--- src/rtl/mem_port_arbiter.sv ---
// Round-robin port sharing of the unified I/D memory between the CPU FSM and the boot loader.
// Each access is a 1-cycle mem_en, an ACC_LAT wait, a 1-cycle ack, and a DONE cycle. Optional ld_lock via MEM_PORT_ARBITER_LOCK_EN.
module mem_port_arbiter #(
  parameter int ADDR_W  = 32,
  parameter int DATA_W  = 32,
  parameter int ACC_LAT = 1
) (
  input  logic              clk,
  input  logic              reset,
  input  logic              cpu_req,
  input  logic              cpu_we,
  input  logic [ADDR_W-1:0] cpu_addr,
  input  logic [DATA_W-1:0] cpu_wdata,
  output logic [DATA_W-1:0] cpu_rdata,
  output logic              cpu_ack,
  input  logic              ld_req,
  input  logic              ld_we,
  input  logic [ADDR_W-1:0] ld_addr,
  input  logic [DATA_W-1:0] ld_wdata,
  output logic              ld_ack,
`ifdef MEM_PORT_ARBITER_LOCK_EN
  input  logic              ld_lock,
`endif
  output logic              mem_en,
  output logic              mem_we,
  output logic [ADDR_W-1:0] mem_addr,
  output logic [DATA_W-1:0] mem_wdata,
  input  logic [DATA_W-1:0] mem_rdata
);

  typedef enum logic [1:0] {IDLE, ACC_CPU, ACC_LD, DONE} state_t;

  localparam logic [3:0] LAT_C = 4'(ACC_LAT);

  state_t              state_q, state_d;
  logic                last_ld_q, last_ld_d;
  logic [3:0]          cnt_q, cnt_d;
  logic                mem_en_q, mem_en_d;
  logic                mem_we_q, mem_we_d;
  logic                acc_we_q, acc_we_d;
  logic [ADDR_W-1:0]   mem_addr_q, mem_addr_d;
  logic [DATA_W-1:0]   mem_wdata_q, mem_wdata_d;
  logic [DATA_W-1:0]   cpu_rdata_q, cpu_rdata_d;
  logic                cpu_ok;
  logic                grant_cpu;

`ifdef MEM_PORT_ARBITER_LOCK_EN
  assign cpu_ok = cpu_req && !ld_lock;
`else
  assign cpu_ok = cpu_req;
`endif

  always_ff @(posedge clk or posedge reset) begin
    if (reset) begin
      state_q     <= IDLE;
      last_ld_q   <= 1'b1;
      cnt_q       <= '0;
      mem_en_q    <= 1'b0;
      mem_we_q    <= 1'b0;
      acc_we_q    <= 1'b0;
      mem_addr_q  <= '0;
      mem_wdata_q <= '0;
      cpu_rdata_q <= '0;
    end else begin
      state_q     <= state_d;
      last_ld_q   <= last_ld_d;
      cnt_q       <= cnt_d;
      mem_en_q    <= mem_en_d;
      mem_we_q    <= mem_we_d;
      acc_we_q    <= acc_we_d;
      mem_addr_q  <= mem_addr_d;
      mem_wdata_q <= mem_wdata_d;
      cpu_rdata_q <= cpu_rdata_d;
    end
  end

  always_comb begin
    state_d     = state_q;
    last_ld_d   = last_ld_q;
    cnt_d       = cnt_q;
    mem_en_d    = 1'b0;
    mem_we_d    = 1'b0;
    acc_we_d    = acc_we_q;
    mem_addr_d  = mem_addr_q;
    mem_wdata_d = mem_wdata_q;
    cpu_rdata_d = cpu_rdata_q;
    cpu_ack     = 1'b0;
    ld_ack      = 1'b0;
    grant_cpu   = 1'b0;
    case (state_q)
      IDLE: begin
        if (cpu_ok || ld_req) begin
          // On a tie the requester that did not win last time goes first
          grant_cpu   = cpu_ok && (!ld_req || last_ld_q);
          state_d     = grant_cpu ? ACC_CPU : ACC_LD;
          last_ld_d   = !grant_cpu;
          cnt_d       = '0;
          mem_en_d    = 1'b1;
          mem_we_d    = grant_cpu ? cpu_we : ld_we;
          acc_we_d    = grant_cpu ? cpu_we : ld_we;
          mem_addr_d  = grant_cpu ? cpu_addr : ld_addr;
          mem_wdata_d = grant_cpu ? cpu_wdata : ld_wdata;
        end
      end
      ACC_CPU: begin
        if (cnt_q == LAT_C) begin
          cpu_ack = 1'b1;
          if (!acc_we_q) cpu_rdata_d = mem_rdata;
          state_d = DONE;
        end else begin
          cnt_d = cnt_q + 4'd1;
        end
      end
      ACC_LD: begin
        if (cnt_q == LAT_C) begin
          ld_ack  = 1'b1;
          state_d = DONE;
        end else begin
          cnt_d = cnt_q + 4'd1;
        end
      end
      DONE: begin
        // Gives the requester a cycle to drop req after its ack
        state_d = IDLE;
        cnt_d   = '0;
      end
      default: state_d = IDLE;
    endcase
  end

  assign mem_en    = mem_en_q;
  assign mem_we    = mem_we_q;
  assign mem_addr  = mem_addr_q;
  assign mem_wdata = mem_wdata_q;
  assign cpu_rdata = cpu_rdata_q;

endmodule

--- config.mk ---
export PLATFORM = ihp-sg13g2
export DESIGN_NAME = mem_port_arbiter
export DESIGN_NICKNAME = d
export VERILOG_FILES = /design/src/rtl/mem_port_arbiter.sv
export SDC_FILE = /design/constraint.sdc
export NUM_CORES = 1
export LEC_CHECK = 0
export ABC_AREA = 1
export BUFFER_PORTS_ARGS = -buffer_cell sg13g2_buf_2
export CAP_MARGIN = 20
export CORE_MARGIN = 20
export CORE_UTILIZATION = 52
export DETAILED_ROUTE_END_ITERATION = 10
export HOLD_SLACK_MARGIN = 0.02
export PLACE_DENSITY = 0.87
export SLEW_MARGIN = 20
export SYNTH_ARGS = -nofsm -noshare
export SYNTH_HDL_FRONTEND = slang
export SYNTH_SLANG_ARGS = --single-unit
--- constraint.sdc ---
create_clock -name clk -period 3.95 [get_ports clk]
set_input_delay 0.395 -clock clk [delete_from_list [all_inputs] [get_ports clk]]
set_output_delay 0.395 -clock clk [all_outputs]
set_load 0.005 [all_outputs]
==> impl_results.md <==
* Outcome: finished, violations left
* Violated checks: max-fanout violations
* Crit path DAT at 1.27 ns
* Post-CTS Resized at 0
* Cell Rows at 34
* Final setup fails at 0
* Path category of the worst min-delay check: input port to flop
* Final WL at roughly 25000 µm
* Clock latency on the worst-skew pair at between 0.3 and 0.4 ns
* Worst slew pin tran at 0.260 ns
* Layout cell share with drive strength beyond 1 at 39.7%
* Ys Warns at 1
* Core area at ~0.017 mm²
* Hold-fix buffers, CTS at 0
* PwrDens at 350 mW/mm²
* Initial antenna violation count at 0
* Finished Cell Area at 0.0121 mm²
* Setup Skew at 0.00594 ns
* Sequential share of the synthesized area at a little under three fifths
* Nets at 1044
* Total track usage at 10.8%
* Num CTS Buffers at 17
* Flops & latches, synth at between 100 and 150
* Via count at 4995
* Initial Utilization at a little over half
* Max Clk Rate at 602 MHz
* Slew Viols, Final at 0
* Post-route ant nets at 0
* CP Capture Type: output port
* Leak at 408 nW
* Required time worst endpoint at 3.56 ns
* Distinct cells, synth at 22
* Worst-path fanout max at 8
* Worst-case clock buffer depth at 2
* Fin crit share at 42.0%
* Synthesized instance count at 565
* Well Taps at 0
* Max Cap Viol at 0
* Post-DP Area at 0.0117 mm²
* Peak VDD IR at 5.43 mV
* I/O pin count at 266
* Netlist Area Pre-Place at 0.00934 mm²
* Clock root cell: buf_4
* Rel. slew slack at around nine tenths
* HPWL after DPL at 20800 µm
* Die width at 174 µm
* Vias in the first global route at around 5400
* Global-route wire length before repair at 37100 µm
* Crit Path Class: flop to output port
* # DRC at 0
* Synthesized net count at 731
* GP Congestion at 0.644
* Clock Sinks at 106
* PortBufs at around 270
* Drt first pass iters at 4
* Via density at approximately 5.7
* Final hold vios at 0
* RSZ-0062 raised after global routing: false
* Gr ovfl total at 0
* Area delta synth->final at 29.8%
* Max-fanout violation count at 1
* Pin count of the biggest net entering global routing at 17
* Diode count at 0
* Clk slew on worst S/H paths at 0.04 ns
* Post-CTS Setup Inserts at 0
* Period minus WS final at 1.66 ns
* Routed wire length per instance at 27.9 µm
* Crit path launch type: flop
* Post-layout util at between 70% and 80%
* CTS tree: built
* Die Ht at roughly 170 µm
* Setup TNS at 0 ns
* Max H-tree Level at 4
* FF-to-FF setup slack at 2.44 ns
* DIE AREA at 0.0303 mm²
* Initial DRC Count at 302
* Syn avg cell area at 16.5 µm²
[sequential cells by signal, indices dropped and copies added, names as in the netlist]
register,count
acc_we_q,1
cnt_q,4
cpu_rdata,32
last_ld_q,1
mem_addr,32
mem_en,1
mem_wdata,32
mem_we,1
state_q,2
[path summary, 6_finish.rpt]
| check | start | endpoint | cells past startpoint |
|---|---|---|---|
| setup / recovery | cnt_q[0] | cpu_ack | 6 |
| hold / removal | cpu_wdata[8] | mem_wdata[8] | 3 |
| setup reg to reg | last_ld_q | mem_wdata[31] | 9 |
| hold reg to reg | cpu_rdata[19] | cpu_rdata[19] | 2 |
| max in group asynchronous | reset | cpu_rdata[22] | 6 |
| min in group asynchronous | reset | cpu_rdata[0] | 2 |
[area by class of cell]
| class | count | area [µm²] |
|---|---|---|
| Fill cell | 774 | 5020 |
| Timing Repair Buffer | 334 | 2900 |
| Clock buffer | 17 | 392 |
| Sequential cell | 106 | 5190 |
| Clock inverter | 6 | 32.7 |
| Inverter | 14 | 85.3 |
| Multi-Input combinational cell | 405 | 3520 |
[cell usage after synthesis (all sizes together)]
| library cell | count | area share, % |
|---|---|---|
| nand2 | 159 | 15 |
| a21oi | 130 | 13 |
| dfrbpq | 106 | 56 |
| nor2 | 69 | 5.4 |
| buf | 40 | 5.8 |
| nand3 | 36 | 3.5 |
| inv | 14 | 0.91 |
| o21ai | 3 | 0.29 |
| nor2b | 2 | 0.23 |
| xor2 | 2 | 0.31 |
| and3 | 1 | 0.14 |
| nand2b | 1 | 0.097 |
| nand4 | 1 | 0.12 |
| xnor2 | 1 | 0.16 |
[power by group]
part	internal (W)	switching, W
sequential	0.00217	0.000214
combinational	0.000586	0.000711
clock	0.000310	0.000250
[layer usage]
| metal | share of wire (%) | track usage, % | routed length (µm) |
|---|---|---|---|
| Metal5 | 0 | 0 | 0 |
| Metal4 | 3.1 | 0.402 | 765 |
| Metal3 | 49 | 18.7 | 12100 |
| Metal2 | 48 | 24.7 | 11700 |
[worst max-delay path, cell delays in order, from the launching register on]
cell and delay (ns):
dfrbpq_1 0.26, inv_4 0.05, nor2_2 0.05, nand2_2 0.09
nor2b_2 0.16, buf_1 0.20, buf_2 0.12
[cells in the final DEF, fill, tap and decap left out, types with 2 or more instances in the layout]
master and instances:
buf_2 265, a21oi_1 130, dfrbpq_1 106, nand2_1 97
buf_1 69, nor2_1 67, nand2_2 62, nand3_1 36
inv_1 17, buf_8 16, o21ai_1 3, nor2_2 2
inv_2 2, xor2_1 2
[stage by stage]
stage | setup WS, ns | hold WS [ns] | power (W) | cells
floorplan | 1.53 | 0.268 | 0.00309 | 565
global placement | 2.27 | 0.276 | 0.00362 | 859
detailed placement | 2.19 | 0.280 | 0.00369 | 859
CTS | 2.27 | 0.218 | 0.00426 | 882
global route | 2.17 | 0.200 | 0.00448 | 882
finish | 2.29 | 0.234 | 0.00424 | 882
[cell families after synthesis]
kind of cell / synth area share [%]
buffers and inverters: 6.76
XOR/XNOR: 0.466
flip-flops: 55.6
AND/OR/NAND/NOR: 24.3
AO/OA/AOI/OAI: 12.9
Note: power is estimated with default switching activity, not from simulation.
